==> config.mk <==
export PLATFORM = ihp-sg13g2
export DESIGN_NAME = mux_scan_sequencer_flat
export DESIGN_NICKNAME = d
export VERILOG_FILES = /design/src/rtl/mux_scan_sequencer_if.sv /design/src/rtl/mux_scan_sequencer.sv /design/src/flat_wrapper.sv
export SDC_FILE = /design/constraint.sdc
export NUM_CORES = 1
export LEC_CHECK = 0
export ABC_AREA = 0
export BUFFER_PORTS_ARGS = -buffer_cell sg13g2_buf_2
export CAP_MARGIN = 20
export CELL_PAD_IN_SITES_DETAIL_PLACEMENT = 1
export CELL_PAD_IN_SITES_GLOBAL_PLACEMENT = 1
export CORE_AREA = 18 18 81 84
export DETAILED_ROUTE_END_ITERATION = 16
export DIE_AREA = 0 0 99 102
export GPL_ROUTABILITY_DRIVEN = 0
export HOLD_SLACK_MARGIN = 0.06
export PLACE_DENSITY_LB_ADDON = 0.1
export SYNTH_ARGS = -nofsm -noshare
export SYNTH_HDL_FRONTEND = slang
export SYNTH_SLANG_ARGS = --single-unit
==> constraint.sdc <==
create_clock -name clk -period 2.2 [get_ports clk]
set_input_delay 0.33 -clock clk [delete_from_list [all_inputs] [get_ports clk]]
set_output_delay 0.33 -clock clk [all_outputs]
set_load 0.03 [all_outputs]
==> src/rtl/mux_scan_sequencer_if.sv <==
// Signal bundle between the mux scan sequencer, the 8-to-1 mux it drives and the byte consumer.
// master = sequencer side, slave = mux/consumer side.
interface mux_scan_sequencer_if;
   logic       start;
   logic       mux_o;
   logic       s0;
   logic       s1;
   logic       s2;
   logic       busy;
   logic [7:0] data;
   logic       data_valid;
   logic       data_ack;
   logic       parity;

   modport master (
      input  start, mux_o, data_ack,
      output s0, s1, s2, busy, data, data_valid, parity
   );

   modport slave (
      output start, mux_o, data_ack,
      input  s0, s1, s2, busy, data, data_valid, parity
   );
endinterface

==> src/rtl/mux_scan_sequencer.sv <==
// Walks the 8-to-1 mux select through all positions, samples each output and hands the byte downstream.
// Optional parity of the captured byte is enabled with `define MUX_SCAN_PARITY_EN.
//
// state  | meaning
// IDLE   | waiting for start; select lines hold their last value
// SETTLE | select driven, waiting SETTLE_CYCLES for the mux output to settle
// SAMPLE | capture mux_o into data[index], then advance or finish
// DONE   | byte valid, held until data_ack
module mux_scan_sequencer #(
   parameter int unsigned SETTLE_CYCLES = 1,
   parameter bit          MSB_FIRST     = 1'b0
) (
   input logic                  clk,
   input logic                  rst,
   mux_scan_sequencer_if.master bus
);

   typedef enum logic [1:0] {IDLE, SETTLE, SAMPLE, DONE} state_t;

   localparam logic [2:0] FIRST_IDX = MSB_FIRST ? 3'd7 : 3'd0;
   localparam logic [2:0] LAST_IDX  = MSB_FIRST ? 3'd0 : 3'd7;
   localparam logic [3:0] CNT_LAST  = 4'(SETTLE_CYCLES - 1);

   state_t     state_q, state_d;
   logic [2:0] idx_q, idx_d;
   logic [3:0] cnt_q, cnt_d;
   logic [7:0] data_q, data_d;
   logic       valid_q, valid_d;

`ifdef MUX_SCAN_PARITY_EN
   logic parity_q, parity_d;
`endif

   always_ff @(posedge clk) begin
      if (rst) begin
         state_q <= IDLE;
         idx_q   <= 3'd0;
         cnt_q   <= 4'd0;
         data_q  <= 8'h00;
         valid_q <= 1'b0;
`ifdef MUX_SCAN_PARITY_EN
         parity_q <= 1'b0;
`endif
      end else begin
         state_q <= state_d;
         idx_q   <= idx_d;
         cnt_q   <= cnt_d;
         data_q  <= data_d;
         valid_q <= valid_d;
`ifdef MUX_SCAN_PARITY_EN
         parity_q <= parity_d;
`endif
      end
   end

   always_comb begin
      state_d = state_q;
      idx_d   = idx_q;
      cnt_d   = cnt_q;
      data_d  = data_q;
      valid_d = valid_q;
`ifdef MUX_SCAN_PARITY_EN
      parity_d = parity_q;
`endif
      case (state_q)
         IDLE: begin
            if (bus.start) begin
               idx_d   = FIRST_IDX;
               cnt_d   = 4'd0;
               data_d  = 8'h00;
               state_d = SETTLE;
            end
         end
         SETTLE: begin
            cnt_d = cnt_q + 4'd1;
            if (cnt_q == CNT_LAST) state_d = SAMPLE;
         end
         SAMPLE: begin
            data_d[idx_q] = bus.mux_o;
            if (idx_q == LAST_IDX) begin
               valid_d = 1'b1;
               state_d = DONE;
`ifdef MUX_SCAN_PARITY_EN
               parity_d = ^data_d;
`endif
            end else begin
               // index stops at the last position, so it never wraps
               idx_d   = MSB_FIRST ? idx_q - 3'd1 : idx_q + 3'd1;
               cnt_d   = 4'd0;
               state_d = SETTLE;
            end
         end
         DONE: begin
            if (bus.data_ack) begin
               valid_d = 1'b0;
               state_d = IDLE;
            end
         end
         default: state_d = IDLE;
      endcase
   end

   assign bus.s0         = idx_q[2];
   assign bus.s1         = idx_q[1];
   assign bus.s2         = idx_q[0];
   assign bus.busy       = (state_q != IDLE);
   assign bus.data       = data_q;
   assign bus.data_valid = valid_q;

`ifdef MUX_SCAN_PARITY_EN
   assign bus.parity = parity_q;
`else
   assign bus.parity = 1'b0;
`endif

endmodule

==> src/flat_wrapper.sv <==
// flat-port wrapper written by rule: the top's interface ports become plain ports
module mux_scan_sequencer_flat 
#(
   parameter int unsigned SETTLE_CYCLES = 1,
   parameter bit          MSB_FIRST     = 1'b0
)
  (clk, rst, bus_start, bus_mux_o, bus_data_ack, bus_s0, bus_s1, bus_s2, bus_busy, bus_data, bus_data_valid, bus_parity);
  mux_scan_sequencer_if bus_i ();
  input logic clk;
  input logic rst;
  input wire logic [$bits(bus_i.start)-1:0] bus_start;
  input wire logic [$bits(bus_i.mux_o)-1:0] bus_mux_o;
  input wire logic [$bits(bus_i.data_ack)-1:0] bus_data_ack;
  output wire logic [$bits(bus_i.s0)-1:0] bus_s0;
  output wire logic [$bits(bus_i.s1)-1:0] bus_s1;
  output wire logic [$bits(bus_i.s2)-1:0] bus_s2;
  output wire logic [$bits(bus_i.busy)-1:0] bus_busy;
  output wire logic [$bits(bus_i.data)-1:0] bus_data;
  output wire logic [$bits(bus_i.data_valid)-1:0] bus_data_valid;
  output wire logic [$bits(bus_i.parity)-1:0] bus_parity;
  assign bus_i.start = bus_start;
  assign bus_i.mux_o = bus_mux_o;
  assign bus_i.data_ack = bus_data_ack;
  assign bus_s0 = bus_i.s0;
  assign bus_s1 = bus_i.s1;
  assign bus_s2 = bus_i.s2;
  assign bus_busy = bus_i.busy;
  assign bus_data = bus_i.data;
  assign bus_data_valid = bus_i.data_valid;
  assign bus_parity = bus_i.parity;
  mux_scan_sequencer #(.SETTLE_CYCLES(SETTLE_CYCLES), .MSB_FIRST(MSB_FIRST)) u_core (.clk(clk), .rst(rst), .bus(bus_i));
endmodule
# == Word level (Yosys, flattened, before mapping) ==
# Index checks and enable logic that the tools add are counted.
# word_totals
reg_bits,18
wordCells,49
# classes
muxes,19
n_addsub,2
n_eq_ne,9
order_cmp,2
n_reduce_logical,12
# ops
operator,count
case mux 8 bit (2 select lines),1
case mux 4 bit (3 select lines),1
AND reduction 3 bit,4
bitwise mux 8 bit,1
two-way mux 2 bit,4
two-way mux 4 bit,2
two-way mux 8 bit,1
case mux 2 bit (4 select lines),1
two-way mux 3 bit,2
inequality test 2 bit (second input constant),3
case mux 3 bit (2 select lines),1
nonzero test 2 bit,3
adder 4 x 1 -> 4 bit (second input constant),1
== test 2 bit (second input constant),2
logical NOT 4 bit,1
less-than comparator 3 x 4 -> 1 bit (second input constant),1
inequality test 2 x 1 -> 1 bit (second input constant),2
adder 3 x 1 -> 3 bit (second input constant),1
demux 1 bit (select 3 bit),1
== test 3 bit (second input constant),1
>= comparator 3 x 1 -> 1 bit (second input constant),1
two-way mux 1 bit,3
nonzero test 3 bit,1
== test 2 x 1 -> 1 bit (second input constant),1
4 further kinds,4

# == Logic depth before layout (Yosys ltp) ==
# depth
depth_word,6
depth_mapped,5
mapped_depth_nobuf,4

# == Worst setup path after synthesis ==
# OpenSTA, ideal clock, no wires.
# synth_path
path_kind,reg2reg
from,register u_core.idx_q[1]
to,register u_core.cnt_q[3]
path_stages_with_launch,5
path_buffers,0
setup_time_ps,130
setup_slack_ps,1334
t_arrival_ps,736
t_required_ps,2070
path_cell_list,dfrbpq_1 nand3_1 a22oi_1 nor2_1 nor3_1
# synth_via
elab_chain_len,3
# synth_lines
item,line,source
"start, declared",mux_scan_sequencer.sv:25,"logic [2:0] idx_q, idx_d;"
"start signal, assigned",mux_scan_sequencer.sv:46,idx_q <= idx_d;
== test 3 bit,mux_scan_sequencer.sv:80,if (idx_q == LAST_IDX) begin
inequality test 2 bit (no source line),-,
AND reduction 3 bit (no source line),-,
"end signal, assigned",mux_scan_sequencer.sv:47,cnt_q <= cnt_d;
"end, declared",mux_scan_sequencer.sv:26,"logic [3:0] cnt_q, cnt_d;"
# Every way passes these cells.
# A chain may end at the register's enable or synchronous reset.

# == Worst setup path in the final report ==
# layout_path
from,register u_core.state_q[0]
to,output bus_busy
# layout_via
elab_chain_len,1
# layout_lines
item,line,source
"start, declared",mux_scan_sequencer.sv:24,"state_t state_q, state_d;"
"start signal, assigned",mux_scan_sequencer.sv:45,state_q <= state_d;
nonzero test 2 bit,mux_scan_sequencer.sv:106,assign bus.busy = (state_q != IDLE);
"end, declared",flat_wrapper.sv:17,output wire logic [$bits(bus_i.busy)-1:0] bus_busy;
# Every way passes these cells.

==> impl_results.md <==
* First-pass DRT Iterations at 4
* Total stage count of the critical path at 3
* Via density at 5.667
* Power, Total at 643.5 uW
* CP max stage cell: dfrbpq_1
* Die H at 102 um
* Total CTS buffers at 5
* Sequential cell area at slightly below 900 um^2
* Largest cells by area after synthesis: dfrbpq_1 (51%), nand3_1 (10%), a21oi_1 (8.3%), nor2_1 (5.4%), nand4_1 (3.1%)
* Crit. Startpoint: u_core.state_q[0]
* Crit Path Max Fanout at 8
* Pwr/cell area at 312.5 nW/um^2
* GR Util All Layers at 0.05350
* Initial Utilization at 0.4344
* CTS resizes at 0
* WL final at about 3500 um
* Worst R2R Start: u_core.state_q[1]
* Max incr delay on CP at around 250 ps
* Peak VDD IR at about 1.8 mV
* Mapped cell area at around 1700 um^2
* Post-synthesis register bit count at 18
* Worst-Margin Slew at about 210 ps
* Die area at a little over 10000 um^2
* Share of cells above drive strength 1 at 0.1538
* First-pass GRT wire length at around 5700 um
* Critical path buffers and inverters at 2
* DRC viols at 0
* Setup Skew at approximately 13 ps
* Tightest Hold Check Type: input port to flop
* Fin crit period at about 1200 ps
* CTS Root Cell: buf_2
* Setup violators final at 0
* Unique cell type count in the Yosys netlist at 24
* Final std cells w/o fill at about 160
* Yosys top cell area share at 0.5063
* Crit path max-delay family: flip-flops
* Area growth, synth to finish at 18.23%
* RR Endpoint: u_core.bus.data[3]
* Crit path kind: flop to primary output
* Tap cells at 0
* Area leader, netlist: dfrbpq_1
* Fin. Hold Viols at 0
* Slew Viols, Final at 0
* Drt wl/cell at 22.22 um
* Grt ovf at 0
* Max clock buf depth at 2
* Std cell rows at 17
* Fill count at 300
* WP data required at 1870 ps
* # placed instances at ~150
* Synth Area per Inst at around 15 um^2
* Largest net degree at the start of global routing at 9
* Outcome: finished, final reports clean
* I/O pin count at 19
* Mapped Cells at between 100 and 150
* Vias in the first global route at between 900 and 1000
* Pre-CTS setup slack at 1099 ps
* HPWL after DPL at around 2700 um
* Antenna cells at 0
* Hold depth at 2
* TritonCTS Sinks at 18
* Most common cell after layout, fill and taps aside: buf_2
* Area of the multi-input gates at ~750 um^2
* Max cap viols at 0
* Net count, final at 161
* CTS tree: done
* F_max at 0.8413 GHz
* Clock-pin slew on the worst setup and hold paths at ~70 ps
* Post-CTS setup repair buffer count at 0
* Critical path endpoint: bus_busy
* Clk Latency, worst-skew pair at roughly 200 ps
* Worst-path cell chain: nor2_1 > inv_1 > buf_2
* Max-fanout violation count at 0
* I/O Buffers at 17
* Util after Layout at 0.5136
* Register area share after synthesis at 0.5063
* Core box area at around 4000 um^2
* Critical path data arrival time at approximately 860 ps
* DR iter-0 viols at 42
* DR vias at between 800 and 900
* Synth warn at 1
* Hold_buf cts at 0
* Final WS setup at ~1000 ps
* Worst setup EP type: primary output
* Register-to-register setup slack at between 1000 and 1500 ps
* Final ANT Viol Nets at 0
* Die Wd at between 90 and 100 um
* Rel. slew slack at 0.9153
* R2R cell count at 6
* H-tree levels at 2
* Setup TNS at 0 ps
* Pleak at 0.1120 uW
* Initial antenna violation count at 0
* Most frequent cells in the layout: buf_2 (22), nand3_1 (20), dfrbpq_1 (18), tiehi (18), a21oi_1 (16)
* RSZ-0062 raised after global routing: no
* Final period util at 0.5403
* CP startpoint kind: flop
## cell usage after synthesis, drive strengths merged
cell type / n
a21oi: 16
a221oi: 1
a22oi: 4
and2: 2
and3: 1
buf: 5
dfrbpq: 18
inv: 7
nand2: 4
nand2b: 2
nand3: 20
nand4: 5
nor2: 13
nor2b: 4
nor3: 2
nor4: 1
o21ai: 5
or2: 2
tiehi: 1
tielo: 1
## worst register-to-register path, delay by kind of cell, from the launching register on
kind,cells,stage delay [ps]
AND/OR/NAND/NOR,3,310
AO/OA/AOI/OAI,1,60
buffers and inverters,2,360
flip-flops,1,250
## power breakdown
group | internal [uW] | switching [uW]
clock | 48.0 | 76.3
combinational | 19.4 | 42.4
sequential | 450 | 7.86
## stage by stage
stage	hold WS, ps	instance area [um^2]
after floorplan	275.7	1865
after global placement	289.9	2003
after detailed placement	301.4	2003
after CTS	256.9	2059
after global routing	246.8	2059
final	270.4	2059
## registers in the layout (all words and copies together), names as in the netlist
signal,count
u_core.bus.data_valid,1
u_core.bus.data,8
u_core.idx_q,3
u_core.state_q,2
u_core.cnt_q,4
## layout make-up
| type | instances | area share |
|---|---|---|
| clock buffers | 5 | 0.02203 |
| inverters | 7 | 0.01850 |
| tie cells | 19 | 0.06696 |
| clock inverters | 2 | 0.005286 |
| flip-flops and latches | 18 | 0.4282 |
| repair buffers | 23 | 0.09604 |
| multi-input cells | 82 | 0.3630 |
## metal layers
metal,wire (um),GRT usage,up-vias
Metal5,0,0,-
Metal4,56,0,0
Metal3,1486,0.08436,14
Metal2,1924,0.1345,393
Metal1,-,-,477
## kinds of logic (layout without fill, tap and decap cells)
group / count (synthesis) / after routing / synth area share
AO/OA/AOI/OAI: 26 / 26 / 0.1426
other: 2 / 19 / 0.008334
flip-flops: 18 / 18 / 0.5063
AND/OR/NAND/NOR: 56 / 56 / 0.2865
buffers and inverters: 12 / 37 / 0.05625
## worst min path at each step
stage	slack [ps]	to	from
6_report	270	u_core.bus.data[7]	rst
5_1_grt	250	u_core.bus.data[7]	rst
4_1_cts	260	u_core.bus.data[7]	rst
3_5_place_dp	300	u_core.bus.data[6]	u_core.bus.data[6]
3_3_place_gp	290	u_core.cnt_q[3]	u_core.cnt_q[3]
2_1_floorplan	280	u_core.cnt_q[3]	u_core.cnt_q[3]
(Power assumes the default switching activity.)
